<file path="src/rtl/booth_radix4_mac_seq.sv">
// Iterative radix-4 Booth multiplier: one overlapping 3-bit multiplier window per cycle,
// start/busy/done handshake. Define BOOTH_UNSIGNED_EN for unsigned operands (one extra digit).
module booth_radix4_mac_seq #(
  parameter int WIDTH = 8
) (
  input  logic               clk,
  input  logic               rst,
  input  logic               start,
  input  logic [WIDTH-1:0]   multiplicand,
  input  logic [WIDTH-1:0]   multiplier,
  output logic               busy,
  output logic               done,
  output logic [2*WIDTH-1:0] product
);

  localparam int PW = 2 * WIDTH;
  localparam int SW = WIDTH + 3;
`ifdef BOOTH_UNSIGNED_EN
  localparam int NDIG = WIDTH / 2 + 1;
`else
  localparam int NDIG = WIDTH / 2;
`endif
  localparam int CW = $clog2(NDIG + 1);

  typedef enum logic [1:0] {IDLE, RUN, DONE} state_t;

  state_t          state_q, state_d;
  logic [PW-1:0]   mcand_q, mcand_d;
  logic [SW-1:0]   qsr_q, qsr_d;
  logic [PW-1:0]   acc_q, acc_d;
  logic [CW-1:0]   cnt_q, cnt_d;
  logic            busy_q, busy_d;
  logic            done_q, done_d;
  logic [PW-1:0]   product_q, product_d;

  logic [PW-1:0]   m2;
  logic [PW-1:0]   mult;
  logic [PW-1:0]   addend;
  logic [PW-1:0]   acc_sum;
  logic [PW-1:0]   mcand_ext;
  logic [SW-1:0]   qsr_init;

  // The shift register always carries two guard bits above Q so both builds share one width;
  // the signed build simply never reaches the digit that would read them.
`ifdef BOOTH_UNSIGNED_EN
  assign mcand_ext = {{WIDTH{1'b0}}, multiplicand};
  assign qsr_init  = {2'b00, multiplier, 1'b0};
`else
  assign mcand_ext = {{WIDTH{multiplicand[WIDTH-1]}}, multiplicand};
  assign qsr_init  = {{2{multiplier[WIDTH-1]}}, multiplier, 1'b0};
`endif

  always_comb begin
    m2   = mcand_q << 1;
    mult = '0;
    case (qsr_q[2:0])
      3'b001, 3'b010: mult = mcand_q;
      3'b011:         mult = m2;
      3'b100:         mult = -m2;
      3'b101, 3'b110: mult = -mcand_q;
      default:        mult = '0;
    endcase
    addend  = mult << {cnt_q, 1'b0};
    acc_sum = acc_q + addend;
  end

  always_comb begin
    state_d   = state_q;
    mcand_d   = mcand_q;
    qsr_d     = qsr_q;
    acc_d     = acc_q;
    cnt_d     = cnt_q;
    busy_d    = busy_q;
    done_d    = 1'b0;
    product_d = product_q;
    case (state_q)
      IDLE, DONE: begin
        if (start) begin
          mcand_d = mcand_ext;
          qsr_d   = qsr_init;
          acc_d   = '0;
          cnt_d   = '0;
          busy_d  = 1'b1;
          state_d = RUN;
        end else begin
          busy_d  = 1'b0;
          state_d = IDLE;
        end
      end
      RUN: begin
        acc_d = acc_sum;
        qsr_d = qsr_q >> 2;
        cnt_d = cnt_q + 1'b1;
        // The last digit's sum goes straight to the product so done and the result line up.
        if (cnt_q == CW'(NDIG - 1)) begin
          busy_d    = 1'b0;
          done_d    = 1'b1;
          product_d = acc_sum;
          state_d   = DONE;
        end
      end
      default: begin
        busy_d  = 1'b0;
        state_d = IDLE;
      end
    endcase
  end

  always_ff @(posedge clk) begin
    if (rst) begin
      state_q   <= IDLE;
      mcand_q   <= '0;
      qsr_q     <= '0;
      acc_q     <= '0;
      cnt_q     <= '0;
      busy_q    <= 1'b0;
      done_q    <= 1'b0;
      product_q <= '0;
    end else begin
      state_q   <= state_d;
      mcand_q   <= mcand_d;
      qsr_q     <= qsr_d;
      acc_q     <= acc_d;
      cnt_q     <= cnt_d;
      busy_q    <= busy_d;
      done_q    <= done_d;
      product_q <= product_d;
    end
  end

  assign busy    = busy_q;
  assign done    = done_q;
  assign product = product_q;

endmodule

</file>
<file path="config.mk">
export PLATFORM = asap7
export DESIGN_NAME = booth_radix4_mac_seq
export DESIGN_NICKNAME = d
export VERILOG_FILES = /design/src/rtl/booth_radix4_mac_seq.sv
export SDC_FILE = /design/constraint.sdc
export NUM_CORES = 1
export LEC_CHECK = 0
export BUFFER_PORTS_ARGS = -buffer_cell BUFx4_ASAP7_75t_R
export CAP_MARGIN = 20
export CORE_MARGIN = 0.5
export CORE_UTILIZATION = 30
export CORNER = BC
export CTS_BUF_LIST = BUFx16f_ASAP7_75t_R
export CTS_CLUSTER_DIAMETER = 15
export DETAILED_ROUTE_END_ITERATION = 8
export REMOVE_ABC_BUFFERS = 1
export SLEW_MARGIN = 30
export SYNTH_ARGS = -nofsm -noshare
export SYNTH_HDL_FRONTEND = slang
export SYNTH_SLANG_ARGS = --single-unit
</file>
<file path="constraint.sdc">
# times in ps, capacitances in fF
create_clock -name clk -period 398 [get_ports clk]
set_input_delay 39.8 -clock clk [delete_from_list [all_inputs] [get_ports clk]]
set_output_delay 39.8 -clock clk [all_outputs]
set_load 5 [all_outputs]
</file>
### Word level (Yosys, flattened, before mapping)

Cells that the tools add are included.

* bits in registers: 58
* output and inout port bits: 18

* muxes and demuxes: 14
* add/subtract/negate cells: 4
* bitwise operators: 1
* shift operators: 1
* reduce and logical (&&, ||, !) cells: 9
* equal/unequal tests: 11

Operator list (count)
* 16-bit case mux with 4 select lines: 1
* 16-bit negation: 2
* 16-bit case mux with 2 select lines: 1
* 11-bit case mux with 2 select lines: 1
* 16-bit adder: 1
* 16-bit two-way mux: 1
* 16-bit by 4-bit << shifter with 16-bit output: 1
* 11-bit two-way mux: 1
* 3-bit by 2-bit == test with 1-bit output, second input constant: 3
* 3-bit == test, second input constant: 3
* 2-bit OR reduction: 4
* 3-bit case mux with 2 select lines: 1
* 2-bit AND reduction: 3
* 1-bit two-way mux: 4
* 2-bit inequality test, second input constant: 2
* 2-bit case mux with 2 select lines: 1
* 3-bit by 1-bit adder with 3-bit output, second input constant: 1
* 3-bit by 1-bit == test with 1-bit output, second input constant: 1
* 3-bit two-way mux: 1
* 2-bit by 1-bit == test with 1-bit output, second input constant: 1
* 2-bit == test, second input constant: 1
* 2-bit zero test: 1
* 2-bit two-way mux: 1
* 1-bit case mux with 2 select lines: 1
* 2 further kinds: 2

### Logic depth before layout (Yosys ltp)

Gate-level depths: netlist of the first run.

* depth in word-level cells: 6
* mapped depth: 16
* gate-level depth less buffers: 15

### Worst setup path after synthesis of the first run

OpenSTA, ideal clock, no wires.

* kind: flip-flop to flip-flop
* from: register qsr_q[1]
* to: register product_q[10], in the netlist product[10]
* clock period less this slack: 401.0 ps
* arrival time: 385.8 ps
* required time: 382.8 ps
* path buffers: 1
* setup slack: -3.0 ps
* stages on the path, launching flop included: 17
* cells stage by stage: DFFHQNx1 -> BUFx6f -> XNOR2x1 -> OR3x1 -> NAND2x1 -> NAND2x1 -> FAx1 -> OA21x2 -> NAND2x1 -> OA211x2 -> OA31x2 -> MAJx2 -> AO21x1 -> AO221x1 -> OA211x2 -> XOR2x2 -> OA211x2

* word-level cells in the longest chain between the ends: 5
* elaborated cells on any way between the ends: 11

RTL lines
* start, declared: line 29 `logic [SW-1:0] qsr_q, qsr_d;`
* start signal, assigned: line 122 `qsr_q <= qsr_d;`
* 3-bit == test (tied with other cells): line 56 `case (qsr_q[2:0])`
* 2-bit OR reduction: line 56
* 16-bit case mux with 4 select lines *: line 56
* 16-bit by 4-bit << shifter with 16-bit output *: line 63 `addend = mult << {cnt_q, 1'b0};`
* 16-bit adder *: line 64 `acc_sum = acc_q + addend;`
* end signal, assigned: line 127 `product_q <= product_d;`
* end, declared: line 34 `logic [PW-1:0] product_q, product_d;`

Mark *: on every way between the ends. The rest lies on a longest branch, timed or not.
A chain may end at the register's enable or synchronous reset.

### Final worst setup path of the first run

* from: register qsr_q[1]
* to: register product_q[15], in the netlist product[15]

The elaborated chain is that of the path after synthesis.

==> qor.csv, run 1 <==
stage;metric;value;unit
global_route;grt_pass1_wl;2400;µm
floorplanning;core_region_area;229;µm²
critical_path;start_kind;register;
synthesis;avgSynthCellArea;0.123;µm²
critical_path;crit_chain;BUFx6f -> OAI21x1 -> AO221x1 -> NAND2x1 -> NAND2x1 -> FAx1 -> BUFx3 -> FAx1 -> INVx1 -> MAJx2 -> AO221x1 -> NAND2x1 -> OA211x2 -> OA211x2 -> OR2x2 -> AND4x1 -> OR3x1;
critical_path;path_max_fanout;6;
finish;final_common_cell;DFFHQNx1;
placed_design;portBuffers;36;
drt;drt-vias-per-instance;7.33;
power_and_ir_drop;pwr_density_cell;9100;mW/mm²
drt;avgRoutedWirePerCell;2.11;µm
synthesis;ys_types;44;
finish;n_antenna_cell;0;
critical_path;cp_slowest_cell;DFFHQNx2;
critical_path;required;426;ps
placed_design;gp_congestion;0.599;
timing;hold_viol_final;0;
clock_network;numCtsBuffers;5;
finish;fillers;1062;
finish;final_cell_mix;DFFHQNx1, INVx1, OA21x2, AND2x2;
timing;finClkSkew;3.59;ps
synthesis;synth_fa_ha_area_share;2.30;%
timing;period_needed;387;ps
synthesis;synth-simple-area-share;27.3;%
drt;ant_nets;0;
outcome;status;finished clean;
critical_path;crit_top_cell;NAND2x1;
timing;maxSlewViolCount;0;
power_and_ir_drop;power_frac_comb;31.5;%
global_route;grt_start_max_net_pins;26;
timing;setup_viol;0;
power_and_ir_drop;switchingPower;0.215;mW
synthesis;synth_ff_type;DFFHQNx1;
floorplanning;die_w;16.2;µm
drt;vias;5215;
clock_network;cts_tree;done;
critical_path;critPathArrivalTime;415;ps
synthesis;synth-seq-area-share;23.7;%
power_and_ir_drop;leakage;54.4;nW
clock_network;hold_buffers;0;
finish;final_nets;619;
finish;syn_to_final_growth;12.9;%
timing;slew_headroom;53.1;%
global_route;overflow;0;
floorplanning;dieArea;261;µm²
power_and_ir_drop;p_seq_share;33.6;%
job;max_cap_violations;0;
synthesis;ys_seq_elements;56;
clock_network;cts_sinks;56;
critical_path;critPathMaxStageDelay;50;ps
synthesis;synth-xor-area-share;6.79;%
global_route;grt_pass1_vias;4793;
clock_network;cts-root-buf;BUFx16f;
critical_path;worstSetupPathType;reg2reg;
finish;final_util;34.0;%
finish;instances_no_fill;711;
finish;drive_gt1_share;42.9;%
synthesis;yosys_warnings;1;
power_and_ir_drop;vdd_drop_max;2.80;mV
synthesis;synth_area;68.9;µm²
timing;max_freq;2580;MHz
global_route;grt_use_total;7.09;%
synthesis;synth_compound_area_share;32.2;%
power_and_ir_drop;intPower;0.493;mW
timing;worst-slew-pin-transition;150;ps
timing;whs;28.0;ps
critical_path;endpoint_kind;register;
power_and_ir_drop;swShare;30.4;%
drt;drt_wl_total;1500;µm
timing;grt_setup_unrepaired;false;
synthesis;postSynthCellCount;562;
clock_network;clockBufferDepth;2;
drt;drtIter0Drc;173;
placed_design;placed_cells;700;
synthesis;synth_comb_area_leader;compound AO/OA/AOI/OAI gates;
clock_network;cts.htree.levels;2;
min_path;hp-class;in2reg;
clock_network;clk_latency;36;ps
synthesis;async_flop_share;0;%
floorplanning;die_h;16.2;µm
floorplanning;initial_core_util;30.2;%
drt;dr.pass1.iters;4;
timing;tns;0;ps
floorplanning;io_pins;37;
floorplanning;rows;56;
clock_network;clk_pin_slew;12;ps
timing;finalCritPeriodShare;97.2;%
power_and_ir_drop;pwr-share-clk;34.9;%
placed_design;dpl.hpwl;1170;µm
drt;route.detailed.drc;0;
==> cell type report <==
cell class                      count  area [µm²]  share of cell area [%]
Tap cell                          112        3.27                    4.20
Timing Repair Buffer               65        6.33                    8.13
Multi-Input combinational cell    418        47.3                    60.8
Clock inverter                      1      0.0583                  0.0749
Sequential cell                    56        16.4                    21.0
Clock buffer                        7        2.25                    2.88
Inverter                           52        2.27                    2.92
==> timing repair <==
action                     in CTS  in global routing
setup endpoints to repair       0                  4
setup buffers                   0                  3
resized for setup               0                  3
==> cells in the mapped netlist (7+ instances only) <==
| cell | count | area share [%] |
|---|---|---|
| AND3x1 | 17 | 2.2 |
| OAI22x1 | 8 | 1.7 |
| INVx1 | 52 | 3.3 |
| AO221x1 | 10 | 2.1 |
| OR3x1 | 18 | 2.3 |
| DFFHQNx1 | 56 | 24 |
| BUFx2 | 27 | 2.9 |
| OR2x2 | 19 | 2.4 |
| AOI211x1 | 8 | 2.0 |
| OA211x2 | 32 | 5.4 |
| MAJx2 | 9 | 1.7 |
| OAI21x1 | 13 | 2.2 |
| OR5x1 | 7 | 1.2 |
| XNOR2x2 | 20 | 4.7 |
| NAND3x1 | 7 | 1.6 |
| OA21x2 | 39 | 5.8 |
| AOI21x1 | 11 | 1.9 |
| NOR2x1 | 36 | 4.6 |
| XOR2x2 | 7 | 1.6 |
| AO21x1 | 26 | 3.3 |
| AND4x1 | 7 | 1.0 |
| NAND2x1 | 36 | 4.6 |
| AND2x2 | 37 | 4.7 |
| AO32x1 | 11 | 1.9 |
==> power groups by stage <==
stage	registers (mW)	clock network, mW	logic [mW]
detailed placement	0.244	0	0.221
global route	0.238	0.256	0.232
CTS	0.238	0.250	0.222
floorplan	0.249	0	0.176
finish	0.238	0.247	0.223
global placement	0.244	0	0.219
==> kinds of logic (layout without fill, tap and decap cells) <==
family | count (synthesis) | count (layout)
AND/OR/NAND/NOR | 198 | 198
adder cells (fa/ha/maj) | 11 | 11
buffers and inverters | 88 | 125
AO/OA/AOI/OAI | 180 | 180
XOR/XNOR | 29 | 29
flip-flops | 56 | 56
==> stage by stage <==
step | instance area [µm²] | setup slack, ps | power (mW)
global route | 77.8 | 0.0622 | 0.726
global placement | 75.2 | 8.38 | 0.463
detailed placement | 75.2 | 4.92 | 0.465
CTS | 77.5 | 7.51 | 0.710
finish | 77.8 | 11.1 | 0.708
floorplan | 65.9 | -58.2 | 0.425
==> metal layers <==
metal	wire length (µm)	track usage [%]
M2	629	16.6
M3	742	14.7
M4	91	1.51
M5	34	1.58
M6	0	0
M7	0	0
==> worst max-delay path: cells and delay by family (launching register included) <==
family | cells | cell delay [ps]
flip-flops | 1 | 50
buffers and inverters | 3 | 53
AO/OA/AOI/OAI | 5 | 111
AND/OR/NAND/NOR | 6 | 96
adder cells (fa/ha/maj) | 3 | 66
==> sequential cells by signal (all words and copies together), names as in the netlist <==
name / cells
state_q: 1
mcand_q: 8
done: 1
cnt_q: 3
acc_q: 16
product: 16
busy: 1
qsr_q: 10
==> final timing paths <==
check,slack (ps),startpoint,endpoint,cells past startpoint
worst max-delay path,11,qsr_q[1],product[15],17
worst min-delay path,28,rst,cnt_q[1],2
worst max register to register,11,qsr_q[1],product[15],17
worst min register to register,48,product[4],product[4],2
Power figures use the tool's default switching activity.
==> inputs of run 2 (changes only) <==
--- a/config.mk
+++ b/config.mk
@@ -13,6 +13,7 @@
 export CTS_BUF_LIST = BUFx16f_ASAP7_75t_R
 export CTS_CLUSTER_DIAMETER = 15
 export DETAILED_ROUTE_END_ITERATION = 8
+export PLACE_DENSITY_LB_ADDON = 0.12
 export REMOVE_ABC_BUFFERS = 1
 export SLEW_MARGIN = 30
 export SYNTH_ARGS = -nofsm -noshare
==> run 2 against run 1 <==
  * Combinational power barely moved
  * Routed wire length grew 7.1%
  * Hold slack gained 1.2 ps
  * Clock skew is 0.086 ps lower
  * Critical path depth is 1 lower
  * Global-route usage increased by 0.42 points
  * Via count is 0.25% lower
  * Worst setup slack improved by 4.3 ps
  * Final cell count grew 0.56%
  * Non-clock buffer count is 4 higher
==> qor.csv, run 2 (synthesized netlist as in run 1, its figures left out) <==
stage;metric;value;unit
placed_design;dpl.hpwl;1260;µm
critical_path;worstSetupPathType;reg2reg;
clock_network;cts.htree.levels;2;
timing;setup_viol;0;
clock_network;cts_tree;done;
timing;hold_viol_final;0;
critical_path;start_kind;register;
clock_network;cts_sinks;56;
timing;worst-slew-pin-transition;154;ps
critical_path;endpoint_kind;register;
floorplanning;die_h;16.2;µm
floorplanning;dieArea;261;µm²
timing;maxSlewViolCount;0;
clock_network;cts_resized;0;
drt;drt-vias-per-instance;7.28;
finish;final_nets;623;
power_and_ir_drop;leakage;54.2;nW
finish;fillers;1073;
floorplanning;core_region_area;229;µm²
clock_network;clockBufferDepth;2;
timing;slew_headroom;51.9;%
critical_path;critPathArrivalTime;409;ps
floorplanning;io_pins;37;
drt;drt_wl_total;1600;µm
timing;period_needed;383;ps
finish;syn_to_final_growth;12.8;%
drt;avgRoutedWirePerCell;2.24;µm
critical_path;required;424;ps
global_route;grt_pass1_wl;2520;µm
drt;route.detailed.drc;0;
placed_design;portBuffers;36;
timing;setup_slack;15.4;ps
global_route;grt_start_max_net_pins;28;
floorplanning;rows;56;
timing;max_freq;2610;MHz
clock_network;cts-root-buf;BUFx16f;
placed_design;place_ws;11.5;ps
clock_network;cts_setup_buffers;0;
placed_design;placed_area;75.9;µm²
placed_design;gp_congestion;0.571;
clock_network;numCtsBuffers;5;
outcome;status;finished clean;
job;max_cap_violations;0;
power_and_ir_drop;vdd_drop_max;3.43;mV
finish;final_common_cell;DFFHQNx1;
global_route;grt_pass1_vias;4876;
power_and_ir_drop;p_total;0.674;mW
finish;n_antenna_cell;0;
drt;vias;5202;
power_and_ir_drop;pwr_density_cell;8670;mW/mm²
timing;finClkSkew;3.50;ps
floorplanning;initial_core_util;30.2;%
timing;finalCritPeriodShare;96.1;%
finish;instances_no_fill;715;
floorplanning;die_w;16.2;µm
global_route;overflow;0;
finish;drive_gt1_share;42.8;%
placed_design;placed_cells;707;
clock_network;clk_pin_slew;11;ps
timing;grt_setup_unrepaired;false;
global_route;grt_use_total;7.51;%
clock_network;clk_latency;35;ps
drt;dr.pass1.iters;4;
drt;drtIter0Drc;96;
drt;ant_nets;0;
finish;final_cell_mix;DFFHQNx1, INVx1, OA21x2, AND2x2;
critical_path;path_max_fanout;5;
clock_network;hold_buffers;0;
finish;final_area;77.8;µm²
min_path;hp-class;in2reg;
## run 2: cell types whose count changed in the layout (fill, tap and decap cells not counted)
cell | previous run | this run
DFFHQNx2 | 3 | 0
DFFHQNx1 | 53 | 56
INVx6 | 0 | 2
BUFx3 | 27 | 30
BUFx6f | 2 | 3
BUFx16f | 7 | 5
## run 2: cell type report
type	count	area, µm²	area share, %
Multi-Input combinational cell	418	47.3	60.8
Sequential cell	56	16.3	21.0
Timing Repair Buffer	69	6.74	8.66
Tap cell	112	3.27	4.20
Inverter	52	2.27	2.92
Clock buffer	5	1.60	2.06
Clock inverter	3	0.292	0.375
## run 2: worst max-delay path, stage by stage, from the launching register on
cell and delay [ps]:
DFFHQNx1 49, BUFx3 24, OAI21x1 9, AO221x1 26, NAND2x1 15, NAND2x1 12, FAx1 23, OA21x2 21
NAND2x1 8, OA211x2 27, OA31x2 20, MAJx2 22, AO21x1 19, AO221x1 26, OA211x2 27, XOR2x2 25
OA211x2 18
## run 2: routing by layer
| layer | vias to the layer above | track usage, % | wire, µm |
|---|---|---|---|
| M1 | 2073 | - | - |
| M2 | 2967 | 17.9 | 703 |
| M3 | 138 | 15.6 | 813 |
| M4 | 24 | 1.29 | 54 |
| M5 | 0 | 1.58 | 31 |
| M6 | 0 | 0 | 0 |
| M7 | - | 0 | 0 |
## run 2: worst paths after layout
path | startpoint | endpoint | slack (ps) | depth (start not counted)
hold / removal | rst | cnt_q[2] | 29 | 2
hold reg to reg | product[4] | product[4] | 48 | 2
setup / recovery | qsr_q[0] | product[10] | 15 | 16
setup reg to reg | qsr_q[0] | product[10] | 15 | 16
## run 2: metrics by stage
| step | hold slack [ps] | utilization [%] | setup TNS [ps] |
|---|---|---|---|
| global route | 28.5 | 34.0 | 0 |
| detailed placement | 48.1 | 33.2 | 0 |
| floorplan | 34.5 | - | -609 |
| finish | 29.2 | 34.0 | 0 |
| global placement | 47.6 | 33.2 | 0 |
| CTS | 26.6 | 34.0 | 0 |
## run 2: power breakdown
group | total [mW] | internal, mW | switching, mW | leakage [nW]
logic | 0.226 | 0.108 | 0.118 | 43.2
clock network | 0.212 | 0.120 | 0.0914 | 1.86
registers | 0.237 | 0.225 | 0.0116 | 9.17
total | 0.674 | 0.454 | 0.221 | 54.2
==> inputs of run 3 (changes only) <==
--- a/config.mk
+++ b/config.mk
@@ -5,7 +5,6 @@
 export SDC_FILE = /design/constraint.sdc
 export NUM_CORES = 1
 export LEC_CHECK = 0
-export BUFFER_PORTS_ARGS = -buffer_cell BUFx4_ASAP7_75t_R
 export CAP_MARGIN = 20
 export CORE_MARGIN = 0.5
 export CORE_UTILIZATION = 30
@@ -13,8 +12,7 @@
 export CTS_BUF_LIST = BUFx16f_ASAP7_75t_R
 export CTS_CLUSTER_DIAMETER = 15
 export DETAILED_ROUTE_END_ITERATION = 8
-export PLACE_DENSITY_LB_ADDON = 0.12
-export REMOVE_ABC_BUFFERS = 1
+export DONT_BUFFER_PORTS = 1
 export SLEW_MARGIN = 30
 export SYNTH_ARGS = -nofsm -noshare
 export SYNTH_HDL_FRONTEND = slang
==> run 3 against run 2 <==
  * Largest cell class unchanged
  * Non-clock buffer count decreased by 40
  * Count of clock-buffer cells in the layout increased by 1
  * Critical path depth up 1
  * First-iteration DRC count is 51% higher
  * Routed wire length is 7.2% lower
  * Fmax decreased by 1.8%
  * Via count fell by 1.9%
==> qor.csv, run 3 (synthesized netlist as in run 1, its figures left out) <==
stage;metric;value;unit
floorplanning;rows;56;
global_route;overflow;0;
timing;finalCritPeriodShare;97.9;%
job;max_cap_violations;0;
critical_path;path_max_fanout;6;
global_route;grt_start_max_net_pins;25;
timing;tns;0;ps
drt;wl_m2;655;µm
drt;route.detailed.drc;0;
critical_path;cp_slowest_cell;DFFHQNx1;
floorplanning;core_region_area;229;µm²
drt;m4_length;99;µm
clock_network;clk_pin_slew;12;ps
timing;period_needed;390;ps
critical_path;crit_chain;BUFx6f -> OAI21x1 -> AO221x1 -> NAND2x1 -> NAND2x1 -> FAx1 -> BUFx3 -> FAx1 -> INVx1 -> MAJx2 -> AO221x1 -> NAND2x1 -> OA211x2 -> OA211x2 -> OR2x2 -> AND4x1 -> OR3x1;
clock_network;cts_resized;0;
clock_network;cts.htree.levels;2;
critical_path;crit_top_cell;NAND2x1;
min_path;hp-class;in2reg;
finish;drive_gt1_share;38.7;%
finish;final_area;73.8;µm²
drt;drt_wl_total;1490;µm
placed_design;dpl.hpwl;1160;µm
floorplanning;die_w;16.2;µm
critical_path;worstSetupPathType;reg2reg;
finish;seq_area;16.3;µm²
power_and_ir_drop;leakage;50.4;nW
floorplanning;die_h;16.2;µm
power_and_ir_drop;vdd_drop_max;3.34;mV
clock_network;numCtsBuffers;5;
global_route;grt_pass1_vias;4653;
timing;hold_viol_final;0;
floorplanning;io_pins;37;
critical_path;critPathMaxStageDelay;50;ps
placed_design;portBuffers;0;
drt;vias;5104;
clock_network;clk_latency;36;ps
outcome;status;finished clean;
power_and_ir_drop;pwr-share-clk;33.8;%
clock_network;cts_tree;done;
critical_path;start_kind;register;
power_and_ir_drop;power_frac_comb;31.5;%
timing;finClkSkew;4.26;ps
clock_network;cts-root-buf;BUFx16f;
synthesis;syn_nets;583;
floorplanning;initial_core_util;30.2;%
finish;final_common_cell;DFFHQNx1;
critical_path;crit_buf_inv;3;
timing;maxSlewViolCount;0;
drt;drt-vias-per-instance;7.56;
timing;max_freq;2570;MHz
timing;setup_viol;0;
power_and_ir_drop;pwr_density_cell;9240;mW/mm²
finish;final_nets;583;
critical_path;cp_top_family;compound AO/OA/AOI/OAI gates;
critical_path;required;426;ps
timing;grt_setup_unrepaired;false;
global_route;grt_use_total;6.92;%
clock_network;cts_setup_buffers;0;
finish;n_antenna_cell;0;
finish;multi_input_area;47.3;µm²
drt;ant_nets;0;
power_and_ir_drop;p_seq_share;34.7;%
timing;slew_headroom;52.9;%
clock_network;clockBufferDepth;2;
finish;final_cell_mix;DFFHQNx1, INVx1, OA21x2, AND2x2;
power_and_ir_drop;switchingPower;0.216;mW
drt;drtIter0Drc;145;
placed_design;gp_congestion;0.626;
timing;worst-slew-pin-transition;151;ps
finish;syn_to_final_growth;7.08;%
drt;dr.pass1.iters;4;
critical_path;critPathArrivalTime;417;ps
floorplanning;dieArea;261;µm²
power_and_ir_drop;swShare;31.7;%
drt;wl_m3;706;µm
critical_path;endpoint_kind;register;
global_route;grt_pass1_wl;2370;µm
drt;avgRoutedWirePerCell;2.20;µm
power_and_ir_drop;intPower;0.466;mW
clock_network;cts_sinks;56;
finish;fillers;1061;
placed_design;placed_area;71.5;µm²
-- run 3: changes by cell type in the layout (fill, tap and decap cells not counted) --
cell and delta:
INVx6 -1, BUFx4 -36, BUFx16f +1, INVx2 -1, BUFx6f -2, BUFx3 -5, INVx3 +1, BUFx2 +3
-- run 3: repair_timing --
action | CTS | global route
setup endpoints to repair | 0 | 0
hold buffers | 3 | 0
hold endpoints to repair | 2 | 0
-- run 3: final cells by class --
class	count	share of cell area, %
multi-input combinational	418	64.1
sequential	56	22.1
tap	112	4.42
timing repair buffer	29	3.46
inverter	52	3.08
clock buffer	6	2.61
clock inverter	2	0.257
-- run 3: final timing paths --
path | startpoint | endpoint | slack, ps | depth (start not counted)
worst max-delay path | qsr_q[1] | product[15] | 8 | 17
worst min register to register | product[9] | product[9] | 48 | 2
worst max register to register | qsr_q[1] | product[15] | 8 | 17
worst min-delay path | rst | product[0] | 2 | 1
-- run 3: power groups by stage --
stage / Sequential [mW] / Combinational [mW] / Clock, mW
3_5_place_dp: 0.243 / 0.213 / 0
5_1_grt: 0.237 / 0.224 / 0.239
2_1_floorplan: 0.240 / 0.196 / 0
4_1_cts: 0.237 / 0.215 / 0.233
6_report: 0.237 / 0.215 / 0.231
3_3_place_gp: 0.243 / 0.211 / 0
-- run 3: metal layers --
layer / track usage, % / vias to the layer above / part of all wire (%)
M1: - / 1992 / -
M2: 17.0 / 2838 / 44
M6: 0 / 0 / 0
M5: 1.21 / 0 / 1.7
M4: 1.66 / 34 / 6.7
M7: 0 / - / 0
M3: 13.7 / 240 / 47
-- run 3: worst reg2reg max path, delay by kind of cell, from the launching register on --
kind / cells / stage delay (ps)
flops: 1 / 50
fa+ha+maj: 3 / 66
compound gates: 5 / 112
buf+inv: 3 / 57
simple gates: 6 / 98
-- run 3: per-stage QoR --
stage / utilization (%) / hold slack, ps / total power, mW / cells / setup slack [ps]
2_1_floorplan: - / 46.5 / 0.437 / 562 / 0.440
3_3_place_gp: 31.3 / 37.1 / 0.455 / 664 / 12.4
3_5_place_dp: 31.3 / 37.3 / 0.456 / 664 / 6.78
4_1_cts: 32.3 / 0.0528 / 0.685 / 675 / 9.99
5_1_grt: 32.3 / 0.582 / 0.701 / 675 / 0.0441
6_report: 32.3 / 1.80 / 0.683 / 675 / 8.39
